[config.mk]
export PLATFORM = ihp-sg13g2
export DESIGN_NAME = ras_circular
export DESIGN_NICKNAME = d
export VERILOG_FILES = /design/src/rtl/ras_circular.sv
export SDC_FILE = /design/constraint.sdc
export NUM_CORES = 1
export LEC_CHECK = 0
export ABC_AREA = 1
export BUFFER_PORTS_ARGS = -buffer_cell sg13g2_buf_2
export CORE_ASPECT_RATIO = 1.75
export CORE_UTILIZATION = 50
export CTS_CLUSTER_SIZE = 4
export DETAILED_ROUTE_END_ITERATION = 10
export GPL_ROUTABILITY_DRIVEN = 0
export PLACE_DENSITY = 0.7
export SYNTH_ARGS = -nofsm -noshare
export SYNTH_HDL_FRONTEND = slang
export SYNTH_SLANG_ARGS = --single-unit
[constraint.sdc]
create_clock -name clk -period 2.1 [get_ports clk]
set_clock_uncertainty 0.1 [all_clocks]
set_input_delay 0.63 -clock clk [delete_from_list [all_inputs] [get_ports clk]]
set_output_delay 0.63 -clock clk [all_outputs]
set_load 0.01 [all_outputs]
[src/rtl/ras_circular.sv]
// Return-address stack on a circular buffer; push past full overwrites the oldest entry and sets sticky ovf.
// Outputs top_of_stack/valid/count are combinational from state; err reflects the current cycle's pop.
// Optional checkpoint (ifdef RAS_CIRCULAR_CKPT_EN) adds ckpt_save/ckpt_restore and a shadow {ptr,cnt}.
module ras_circular #(
  parameter int DATA_W = 16,
  parameter int DEPTH = 8,
  localparam int PTR_W = $clog2(DEPTH),
  localparam int CNT_W = $clog2(DEPTH + 1)
) (
  input  logic              clk,
  input  logic              rst_n,
  input  logic              push,
  input  logic [DATA_W-1:0] new_data,
  input  logic              pop,
  input  logic              flush,
  input  logic              ovf_clr,
`ifdef RAS_CIRCULAR_CKPT_EN
  input  logic              ckpt_save,
  input  logic              ckpt_restore,
`endif
  output logic [DATA_W-1:0] top_of_stack,
  output logic              valid,
  output logic [CNT_W-1:0]  count,
  output logic              err,
  output logic              ovf
);

  logic [DATA_W-1:0] mem [DEPTH];
  logic [PTR_W-1:0]  ptr, nxt_ptr, ptr_inc, wr_addr;
  logic [CNT_W-1:0]  cnt, nxt_cnt;
  logic              wr_en, ovf_set, empty, full;

  assign ptr_inc = ptr + PTR_W'(1);
  assign empty   = (cnt == '0);
  assign full    = (cnt == CNT_W'(DEPTH));

  assign top_of_stack = empty ? '0 : mem[ptr];
  assign valid        = !empty;
  assign count        = cnt;

`ifdef RAS_CIRCULAR_CKPT_EN
  logic [PTR_W-1:0] shd_ptr;
  logic [CNT_W-1:0] shd_cnt;

  // Shadow captures pre-update pointer state; a simultaneous restore consumes the old shadow instead.
  always_ff @(posedge clk or negedge rst_n) begin
    if (!rst_n) begin
      shd_ptr <= '0;
      shd_cnt <= '0;
    end else if (ckpt_save && !ckpt_restore) begin
      shd_ptr <= ptr;
      shd_cnt <= cnt;
    end
  end
`endif

  // Next-state decode: flush, then restore, then push/pop combinations.
  always_comb begin
    nxt_ptr = ptr;
    nxt_cnt = cnt;
    wr_en   = 1'b0;
    wr_addr = ptr;
    ovf_set = 1'b0;
    err     = 1'b0;
    if (flush) begin
      nxt_ptr = '0;
      nxt_cnt = '0;
    end
`ifdef RAS_CIRCULAR_CKPT_EN
    else if (ckpt_restore) begin
      nxt_ptr = shd_ptr;
      nxt_cnt = shd_cnt;
    end
`endif
    else if (push && (!pop || empty)) begin
      // Plain push (or push+pop on empty): advance and write the new top.
      nxt_ptr = ptr_inc;
      wr_en   = 1'b1;
      wr_addr = ptr_inc;
      if (full) ovf_set = 1'b1;
      else      nxt_cnt = cnt + CNT_W'(1);
    end else if (push && pop) begin
      // Replace the top in place.
      wr_en   = 1'b1;
      wr_addr = ptr;
    end else if (pop) begin
      if (empty) begin
        err = 1'b1;
      end else begin
        nxt_ptr = ptr - PTR_W'(1);
        nxt_cnt = cnt - CNT_W'(1);
      end
    end
  end

  // Pointer, count and sticky overflow state; a set beats a same-cycle clear.
  always_ff @(posedge clk or negedge rst_n) begin
    if (!rst_n) begin
      ptr <= '0;
      cnt <= '0;
      ovf <= 1'b0;
    end else begin
      ptr <= nxt_ptr;
      cnt <= nxt_cnt;
      ovf <= ovf_set | (ovf & ~ovf_clr);
    end
  end

  // Entry storage, intentionally not reset.
  always_ff @(posedge clk) begin
    if (wr_en) mem[wr_addr] <= new_data;
  end

endmodule

==> results.sh, run 1 <==
export IMPL_outcome="complete, but fails checks"
export IMPL_violations="fanout limit"
export IMPL_final_util_pct=66.5
export IMPL_cp_slowest_cell="dfrbpq_2"
export IMPL_diodes=0
export IMPL_coreArea_mm2=0.0243
export IMPL_fin_ws_ps=81.0
export IMPL_drc=0
export IMPL_fin_crit_ps=2020
export IMPL_grtUsagemetal2_pct=21.6
export IMPL_hp_class="flop to flop"
export IMPL_hold_worst_slack_ps=187
export IMPL_drtIter0Drc=347
export IMPL_io_pins=45
export IMPL_metal4_usage_pct=0
export IMPL_drv_slew=0
export IMPL_die_h_um=244
export IMPL_clk_pin_slew_ps=30
export IMPL_power_frac_comb_pct=26.9
export IMPL_crit_arrival_ps=1290
export IMPL_cp_common_cell="buf_16"
export IMPL_clock_sink_count=136
export IMPL_vdd_drop_max_mv=13.2
export IMPL_pwr_share_clk_pct=27.0
export IMPL_cp_num_buf_inv=4
export IMPL_h_tree_depth=5
export IMPL_die_area_mm2=0.0377
export IMPL_min_delay_path_depth=2
export IMPL_critPathKind="flop to primary output"
export IMPL_rsz0062_at_grt="yes"
export IMPL_cpPeakStageDelay_ps=210
export IMPL_ys_seq_area_share_pct=53.3
export IMPL_crit_fanout=7
export IMPL_required_ps=1370
export IMPL_synth_avg_cell_area_um2=16.6
export IMPL_crit_chain="buf_8, buf_16, buf_16, mux2_1, a22oi_1, a21oi_2, buf_2"
export IMPL_final_common_cell="o21ai_1"
export IMPL_synth_cells=753
export IMPL_synth_seq_cells=136
export IMPL_ff2ff_setup_slack_ps=390
export IMPL_row_count=54
export IMPL_grt_max_degree=17
export IMPL_rr_endpoint="mem[0][8]$_DFFE_PP_"
export IMPL_design_area_mm2=0.0162
export IMPL_powerDensity_mw_per_mm2=736
export IMPL_grt_usage_pct=8.28
export IMPL_max_freq_mhz=495
export IMPL_vias=5648
export IMPL_r2r_cells=9
export IMPL_clkLatencyLatePin_ps=360
export IMPL_min_to="mem[4][11]$_DFFE_PP_"
export IMPL_r2r_start="ptr[1]$_DFFE_PN0P_"
export IMPL_syn_to_final_growth_pct=29.4
export IMPL_finish_net_count=1043
export IMPL_p_sw_mw=3.03
export IMPL_cts_tree="done"
export IMPL_cts_root_buffer="buf_8"
export IMPL_switching_share_pct=25.5
export IMPL_antenna_found_initial=0
export IMPL_hold_buffers=0
export IMPL_initial_core_util_pct=51.4
export IMPL_dr_pass1_iters=4
export IMPL_synth_cell_area_mm2=0.0125
export IMPL_taps=0
export IMPL_intPower_mw=8.86
export IMPL_numCtsBuffers=49
export IMPL_grt_ovfl_total=0
export IMPL_vias_per_cell=5.50
export IMPL_yosysUniqueCellTypes=23
export IMPL_worst_path_dominant_cell_family="buffers and inverters"
export IMPL_grt_pass1_vias=5667
export IMPL_ys_flop_type="dfrbpq_1"
export IMPL_grt_pass1_wl_mm=35.5
export IMPL_final_setup_viol_count=0
export IMPL_tightest_slew_ps=268
export IMPL_leakage_nw=634
export IMPL_yosys_warnings=1
export IMPL_avgRoutedWirePerCell_um=22.3
export IMPL_drv_cap=0
export IMPL_hold_start="mem[4][11]$_DFFE_PP_"
export IMPL_relSlewSlack_pct=89.3
export IMPL_period_share_pct=96.1
export IMPL_dp_hpwl_mm=16.7
export IMPL_die_width_um=154
export IMPL_grt_busiest_layer="Metal2"
export IMPL_ant_nets=0
export IMPL_pwr_share_seq_pct=46.1
export IMPL_clockBufferDepth=3
export IMPL_port_buffers=44
export IMPL_drive_gt1_share_pct=26.9
export IMPL_final_cell_mix="o21ai_1 (149), dfrbpq_1 (134), tiehi (128)"
export IMPL_place_area_mm2=0.0141
export IMPL_grt_util_metal3_pct=12.6
export IMPL_cp_end_kind="primary output"
export IMPL_hold_violations=0
export IMPL_power_mw=11.9
export IMPL_routed_wl_mm=22.9
export IMPL_critPathLaunchType="flop"
export IMPL_place_ws_ps=31.6
export IMPL_drv_fanout=1
## routing by layer
metal	routed length, µm	vias to the layer above
Metal5	0	-
Metal4	1010	0
Metal3	9490	109
Metal2	12400	2508
Metal1	-	3031
## stage by stage
step                      std cells  TNS [ps]
after CTS                      1016         0
after floorplan                 880         0
final                          1027         0
after detailed placement        959         0
after global routing           1027      -356
after global placement          959         0
## synthesized netlist by cell type, types with 2 or more instances
library cell    n  area [µm²]
nand2_2        37         403
nor2_2         35         381
buf_2           9        81.6
a22oi_1        11         119
buf_1          18         131
nand2b_1        7        63.5
a21oi_2        28         406
nand3_1        10        90.7
nor2_1         17         123
a21o_1         17         216
buf_8          12         283
nand2_1        86         624
xnor2_1         4        58.1
buf_4           5        72.6
a21oi_1        70         635
dfrbpq_1      136        6660
inv_1          80         435
mux2_1         17         308
nor2b_1         2        18.1
o21ai_1       149        1350
## what timing repair did
action,in CTS,in global routing
setup buffers,0,11
gates resized for setup,22,59
endpoints found under the setup margin,16,16
pin swaps,2,10
## power by group through the flow
stage	Clock (mW)	Combinational [mW]	Sequential [mW]
after floorplan	0	1.92	5.37
after global placement	0	2.73	5.47
after detailed placement	0	2.78	5.49
after CTS	3.24	2.86	5.48
after global routing	3.38	3.54	5.56
final	3.21	3.20	5.48
## kinds of logic (layout without fill, tap and decap cells)
logic type             count (synthesis)  after routing  synth area share, %
other                                  1            128               0.0581
AND/OR/NAND/NOR                      195            195                 13.7
buffers and inverters                125            272                 8.12
flip-flops                           136            136                 53.3
XOR/XNOR                               4              4                0.465
multiplexers                          17             17                 2.47
AO/OA/AOI/OAI                        275            275                 21.8
## worst reg2reg max path, delay by kind of cell, from the launching register on
family | cells | stage delay, ps
DFF | 1 | 210
buffers and inverters | 3 | 410
and+or+nand+nor | 4 | 580
AOI/OAI and AO/OA | 2 | 260
## how the worst max path moves through the flow
stage,cells past startpoint,end,startpoint
after floorplan,11,mem[6][10]$_DFFE_PP_,push
after global placement,10,mem[0][2]$_DFFE_PP_,push
after detailed placement,12,mem[0][8]$_DFFE_PP_,push
after CTS,8,top_of_stack[14],ptr[0]$_DFFE_PN0P_
after global routing,7,top_of_stack[9],ptr[0]$_DFFE_PN0P_
final,7,top_of_stack[5],ptr[2]$_DFFE_PN0P_
## final cells by class
class | count | area, µm²
clock buffer | 49 | 1500
inverter | 81 | 457
clock inverter | 8 | 43.5
tie | 128 | 929
multi-input combinational | 491 | 4950
timing repair buffer | 134 | 1610
sequential | 136 | 6670
fill | 1167 | 8140
## sequential cells by signal (all words and copies together), names as in the netlist
register  flops
ptr           3
count         4
ovf           1
mem         128
No activity file was read; power rests on OpenSTA's default activity.
==> inputs of run 2 (changes only) <==
- GPL_TIMING_DRIVEN: default -> 0
- SETUP_SLACK_MARGIN: default -> 0.5
==> run 2 against run 1 <==
- clock power grew 2%
- the run ends with fanout limit, setup timing unresolved
- worst setup slack lost 210 ps
- fmax shrank 9.6%
- worst hold slack gained 0.57 ps
- critical path type is now flop to flop
- non-clock buffer count grew 77
- flip-flop and latch count is the same
- die area is the same
- clock-buffer cell count is the same
- critical endpoint is now mem[6][0]$_DFFE_PP_
- sequential power grew 0.9%
==> results.sh, run 2 (same netlist as run 1, synthesis figures left out) <==
export IMPL_dp_hpwl_mm=20.0
export IMPL_die_area_mm2=0.0377
export IMPL_largest_reg_flops=128
export IMPL_avgRoutedWirePerCell_um=34.0
export IMPL_crit_arrival_ps=2380
export IMPL_cp_slowest_cell="dfrbpq_2"
export IMPL_vias=7185
export IMPL_crit_fanout=3
export IMPL_clk_pin_slew_ps=30
export IMPL_fin_crit_ps=2230
export IMPL_switching_share_pct=28.7
export IMPL_drv_slew=0
export IMPL_grt_max_degree=17
export IMPL_clockBufferDepth=3
export IMPL_relSlewSlack_pct=91.3
export IMPL_drtIter0Drc=725
export IMPL_grt_pass1_vias=6731
export IMPL_initial_core_util_pct=51.4
export IMPL_required_ps=2240
export IMPL_syn_to_final_growth_pct=53.4
export IMPL_die_h_um=244
export IMPL_taps=0
export IMPL_vdd_drop_max_mv=16.0
export IMPL_fin_ws_ps=-133
export IMPL_crit_chain="nor2_2, nand2_2, buf_1, buf_2, buf_8, nand2_2, nand2_2, inv_4, nand3_1, o21ai_1, buf_2, nand2_2, buf_1, nor2_2, buf_2, buf_1, buf_1, buf_1, buf_2, nor2_2, a21oi_2"
export IMPL_grt_ovfl_total=0
export IMPL_pwr_share_clk_pct=24.1
export IMPL_h_tree_depth=5
export IMPL_tightest_slew_ps=217
export IMPL_finish_net_count=1120
export IMPL_dr_pass1_iters=5
export IMPL_place_ws_ps=-226
export IMPL_pwr_share_seq_pct=40.5
export IMPL_violations="fanout limit, setup timing"
export IMPL_power_frac_comb_pct=35.3
export IMPL_final_cell_mix="o21ai_1 (149), dfrbpq_1 (130), tiehi (128)"
export IMPL_clock_sink_count=136
export IMPL_p_sw_mw=3.92
export IMPL_numCtsBuffers=49
export IMPL_die_width_um=154
export IMPL_period_share_pct=106
export IMPL_intPower_mw=9.72
export IMPL_regMostFlops="mem"
export IMPL_leakage_nw=561
export IMPL_drive_gt1_share_pct=37.2
export IMPL_cpPeakStageDelay_ps=180
export IMPL_clkLatencyLatePin_ps=370
export IMPL_drv_cap=0
export IMPL_max_freq_mhz=448
export IMPL_power_mw=13.6
export IMPL_outcome="complete, but fails checks"
export IMPL_grt_usage_pct=12.1
export IMPL_grt_pass1_wl_mm=50.2
export IMPL_diodes=0
export IMPL_cts_root_buffer="buf_8"
export IMPL_critPathLaunchType="flop"
export IMPL_rsz0062_at_grt="yes"
export IMPL_port_buffers=44
export IMPL_io_pins=45
export IMPL_routed_wl_mm=37.5
export IMPL_antenna_found_initial=0
export IMPL_drc=0
export IMPL_hold_violations=0
export IMPL_powerDensity_mw_per_mm2=712
export IMPL_drv_fanout=1
export IMPL_hp_class="flop to flop"
export IMPL_ant_nets=0
export IMPL_cp_common_cell="buf_1"
export IMPL_hold_buffers=0
export IMPL_cp_end_kind="flop"
export IMPL_final_common_cell="o21ai_1"
export IMPL_cts_tree="done"
export IMPL_critPathKind="flop to flop"
export IMPL_coreArea_mm2=0.0243
export IMPL_row_count=54
export IMPL_final_setup_viol_count=29
export IMPL_vias_per_cell=6.51
-- run 2: through the flow --
| stage | instances | area (µm²) | hold WS [ps] | setup TNS [ps] | util, % |
|---|---|---|---|---|---|
| final | 1104 | 19200 | 187 | -1490 | 78.9 |
| after detailed placement | 970 | 14200 | 181 | -11570 | 58.5 |
| after CTS | 1095 | 18600 | 187 | -232 | 76.6 |
| after floorplan | 880 | 13500 | 165 | 0 | - |
| after global placement | 924 | 13900 | 176 | 0 | 57.2 |
| after global routing | 1104 | 19200 | 201 | -9270 | 78.9 |
-- run 2: what timing repair did --
item                       4_1_cts  5_1_grt
pin swaps                       40       13
setup endpoints to repair      128      154
gates resized for setup        287       60
setup buffers                   68        9
gates cloned                     0        0
-- run 2: layout make-up --
type	instances	area, µm²
Buffer	44	1270
Clock buffer	49	1500
Clock inverter	8	43.5
Fill cell	804	5140
Inverter	81	499
Multi-Input combinational cell	491	5170
Sequential cell	136	6670
Tie cell	128	929
Timing Repair Buffer	167	3070
-- run 2: final timing paths --
kind,slack [ps],endpoint,start,cells past startpoint
setup / recovery,-130,mem[6][0]$_DFFE_PP_,count[1]$_DFFE_PN0P_,21
hold / removal,190,mem[0][5]$_DFFE_PP_,mem[0][5]$_DFFE_PP_,2
setup reg to reg,-130,mem[6][0]$_DFFE_PP_,count[1]$_DFFE_PN0P_,21
hold reg to reg,190,mem[0][5]$_DFFE_PP_,mem[0][5]$_DFFE_PP_,2
max in group asynchronous,1450,count[2]$_DFFE_PN0P_,rst_n,1
min in group asynchronous,430,ptr[0]$_DFFE_PN0P_,rst_n,1
-- run 2: power by group through the flow --
stage          logic (mW)  registers (mW)  clock network (mW)
6_report             4.82            5.53                3.29
5_1_grt              5.12            5.58                3.41
4_1_cts              4.28            5.45                3.24
3_5_place_dp         2.88            5.47                   0
3_3_place_gp         2.73            5.44                   0
2_1_floorplan        1.94            5.37                   0
-- run 2: worst max-delay path, delay by kind of cell (launching register included) --
kind,cells,cell delay (ps)
AO/OA/AOI/OAI,2,210
flip-flops,1,180
AND/OR/NAND/NOR,8,650
buffers and inverters,11,980
-- run 2: layer usage --
metal   track usage, %  wire [µm]
Metal3            15.1      12800
Metal4            2.15       5820
Metal2            33.8      18800
Metal5               0         46
==> inputs of run 3 (changes only) <==
- CELL_PAD_IN_SITES_DETAIL_PLACEMENT: default -> 1
- CELL_PAD_IN_SITES_GLOBAL_PLACEMENT: default -> 1
- CORE_ASPECT_RATIO: 1.75 -> default
- CORE_UTILIZATION: 50 -> 49
- PLACE_DENSITY: 0.7 -> default
- PLACE_DENSITY_LB_ADDON: default -> 0.1
==> run 3 against run 2 <==
- synthesized cell count unchanged
- the flow now stops in 5_1_grt
- area after synthesis unchanged
==> results.sh, run 3 <==
export IMPL_antenna_found_initial=0
export IMPL_ys_flop_type="dfrbpq_1"
export IMPL_outcome="aborted with a tool error"
export IMPL_clockBufferDepth=3
export IMPL_worst_ep_kind="top-level output"
export IMPL_initial_core_util_pct=50.6
export IMPL_hold_buffers=0
export IMPL_yosys_warnings=1
export IMPL_synth_top_area_share_pct=53.3
export IMPL_synth_avg_cell_area_um2=16.6
export IMPL_dp_hpwl_mm=22.7
export IMPL_grt_max_degree=17
export IMPL_die_width_um=195
export IMPL_yosysTopAreaCell="dfrbpq_1"
export IMPL_synthTopCellsByCount="o21ai_1 (149), dfrbpq_1 (136), nand2_1 (86)"
export IMPL_row_count=41
export IMPL_worst_endpoint="top_of_stack[13]"
export IMPL_h_tree_depth=5
export IMPL_io_pins=45
export IMPL_lastStage="5_1_grt"
export IMPL_synth_cell_area_mm2=0.0125
export IMPL_place_area_mm2=0.0142
export IMPL_synth_xor_area_share_pct=0.465
export IMPL_cts_root_buffer="buf_8"
export IMPL_synth_seq_cells=136
export IMPL_ys_seq_area_share_pct=53.3
export IMPL_synth_simple_area_share_pct=13.7
export IMPL_die_h_um=195
export IMPL_synth_most_common_cell="o21ai_1"
export IMPL_synth_comb_area_leader="compound AO/OA/AOI/OAI gates"
export IMPL_ys_top_cells_by_area="dfrbpq_1 (53%), o21ai_1 (11%), a21oi_1 (5.1%)"
export IMPL_port_buffers=44
export IMPL_tool_error="[ERROR DPL-0033] detailed placement checks failed during check placement."
export IMPL_synth_mux_area_share_pct=2.47
export IMPL_place_ws_ps=-277
export IMPL_synth_compound_area_share_pct=21.8
export IMPL_yosysUniqueCellTypes=23
export IMPL_synth_cells=753
export IMPL_clock_sink_count=136
export IMPL_numCtsBuffers=49
-- run 3: cell counts after synthesis --
No cell type changed its count.
-- run 3: kinds of logic after synthesis --
family / count (synthesis)
buffers and inverters: 125
other: 1
and+or+nand+nor: 195
DFF: 136
AOI/OAI and AO/OA: 275
xor gates and xnor gates: 4
muxes: 17
-- run 3: stage by stage --
stage	utilization, %	instances	hold WS (ps)	TNS [ps]
4_1_cts	76.5	1112	190	-619
3_5_place_dp	57.6	970	182	-12380
3_3_place_gp	56.2	924	176	0
2_1_floorplan	-	880	165	0
-- run 3: what timing repair did --
| action | CTS |
|---|---|
| pin swaps | 53 |
| setup buffers | 85 |
| cloned | 0 |
| gates resized for setup | 323 |
| endpoints found under the setup margin | 146 |
==> inputs of run 4 (changes only) <==
- CELL_PAD_IN_SITES_DETAIL_PLACEMENT: 1 -> default
- CELL_PAD_IN_SITES_GLOBAL_PLACEMENT: 1 -> default
- CORE_UTILIZATION: 49 -> 40
- CTS_CLUSTER_SIZE: 4 -> default
- PLACE_DENSITY_LB_ADDON: 0.1 -> 0.15
- SETUP_SLACK_MARGIN: 0.5 -> default
==> run 4 against run 3 <==
- the flow now finishes, with violations (fanout limit, setup timing)
==> results.sh, run 4 (same netlist as run 1, synthesis figures left out) <==
export IMPL_outcome="complete, but fails checks"
export IMPL_violations="fanout limit, setup timing"
export IMPL_dp_hpwl_mm=20.3
export IMPL_drv_cap=0
export IMPL_cts_root_buffer="buf_8"
export IMPL_taps=0
export IMPL_grt_ovfl_total=0
export IMPL_rsz0062_at_grt="yes"
export IMPL_routed_wl_mm=26.6
export IMPL_antenna_found_initial=0
export IMPL_powerDensity_mw_per_mm2=741
export IMPL_final_common_cell="o21ai_1"
export IMPL_drive_gt1_share_pct=29.7
export IMPL_multiInputGateArea_mm2=0.00503
export IMPL_row_count=46
export IMPL_fill_cells=1705
export IMPL_port_buffers=44
export IMPL_fin_crit_ps=2130
export IMPL_clkLatencyLatePin_ps=370
export IMPL_instances_no_fill=1042
export IMPL_required_ps=1370
export IMPL_fin_ws_ps=-27.6
export IMPL_numCtsBuffers=49
export IMPL_place_area_mm2=0.0141
export IMPL_dr_pass1_iters=4
export IMPL_die_width_um=212
export IMPL_hold_violations=0
export IMPL_cp_end_kind="primary output"
export IMPL_drv_fanout=1
export IMPL_critPathLaunchType="flop"
export IMPL_critPathKind="flop to primary output"
export IMPL_grt_pass1_vias=6011
export IMPL_placed_cells=970
export IMPL_final_util_pct=54.7
export IMPL_power_mw=12.4
export IMPL_relSlewSlack_pct=88.8
export IMPL_crit_arrival_ps=1400
export IMPL_die_area_mm2=0.0448
export IMPL_finish_net_count=1058
export IMPL_vias_per_cell=5.51
export IMPL_r2r_start="count[0]$_DFFE_PN0P_"
export IMPL_clockBufferDepth=3
export IMPL_drc=0
export IMPL_die_h_um=212
export IMPL_grt_usage_pct=8.15
export IMPL_diodes=0
export IMPL_leakage_nw=993
export IMPL_largest_reg_flops=128
export IMPL_initial_core_util_pct=40.8
export IMPL_hold_worst_slack_ps=186
export IMPL_ff2ff_setup_slack_ps=190
export IMPL_crit_fanout=8
export IMPL_clock_sink_count=136
export IMPL_syn_to_final_growth_pct=34.1
export IMPL_ant_nets=0
export IMPL_drv_slew=0
export IMPL_clk_pin_slew_ps=30
export IMPL_cts_tree="done"
export IMPL_max_freq_mhz=470
export IMPL_hp_class="flop to flop"
export IMPL_area_sequential_mm2=0.00667
export IMPL_hold_start="mem[1][0]$_DFFE_PP_"
export IMPL_grt_pass1_wl_mm=40.7
export IMPL_period_share_pct=101
export IMPL_regMostFlops="mem"
export IMPL_drtIter0Drc=255
export IMPL_coreArea_mm2=0.0306
export IMPL_design_area_mm2=0.0167
export IMPL_avgRoutedWirePerCell_um=25.5
export IMPL_final_cell_mix="o21ai_1 (149), dfrbpq_1 (133), tiehi (128)"
export IMPL_vias=5741
export IMPL_startpoint="ptr[0]$_DFFE_PN0P_"
export IMPL_final_setup_viol_count=1
export IMPL_grt_max_degree=17
export IMPL_tightest_slew_ps=281
export IMPL_io_pins=45
export IMPL_h_tree_depth=5
export IMPL_vdd_drop_max_mv=8.61
run 4: area by class of cell:
cell class / instances / area share [%]
plain buffers: 43 / 4.33
flip-flops and latches: 136 / 39.8
tie cells: 128 / 5.55
inverters: 81 / 2.88
clock inverters: 8 / 0.260
multi-input cells: 491 / 30.0
repair buffers: 106 / 8.15
clock buffers: 49 / 8.98
run 4: layer usage:
layer | up-vias | routed length (µm) | global-route usage (%) | part of all wire, %
Metal2 | 2592 | 13900 | 19.6 | 52
Metal4 | 0 | 580 | 0.188 | 2.2
Metal3 | 78 | 12100 | 13.4 | 46
Metal5 | - | 0 | 0 | 0
Metal1 | 3071 | - | - | -
run 4: timing repair:
action                                  CTS  global route
gates resized for setup                  88            71
pin swaps                                19            28
setup buffers                            10             9
endpoints found under the setup margin   16            17
hold buffers                              0             0
hold endpoints to repair                  0             0
run 4: critical path, cell delays in order, from the launching register on:
cell	delay, ps
dfrbpq_2	190
buf_8	80
inv_8	30
nor2_2	130
buf_8	120
buf_16	70
o21ai_1	50
a21oi_1	90
nor2_2	50
a21oi_2	100
buf_2	110
run 4: power by group:
group | total, mW | internal (mW) | switching, mW
Sequential | 5.45 | 5.09 | 0.359
Combinational | 3.73 | 1.79 | 1.94
Clock | 3.23 | 2.27 | 0.958
Total | 12.4 | 9.15 | 3.26
run 4: final timing paths:
| path | endpoint | cells past startpoint |
|---|---|---|
| setup / recovery | top_of_stack[12] | 10 |
| hold / removal | mem[1][0]$_DFFE_PP_ | 2 |
| setup reg to reg | mem[6][9]$_DFFE_PP_ | 13 |
| hold reg to reg | mem[1][0]$_DFFE_PP_ | 2 |
| max in group asynchronous | count[3]$_DFFE_PN0P_ | 1 |
| min in group asynchronous | ptr[0]$_DFFE_PN0P_ | 1 |
run 4: per-stage QoR:
stage	TNS (ps)	worst slack, ps
global placement	-2720	-293
CTS	-1820	-160
global route	-1120	-113
finish	-27.6	-27.6
detailed placement	-21650	-648
floorplan	0	310
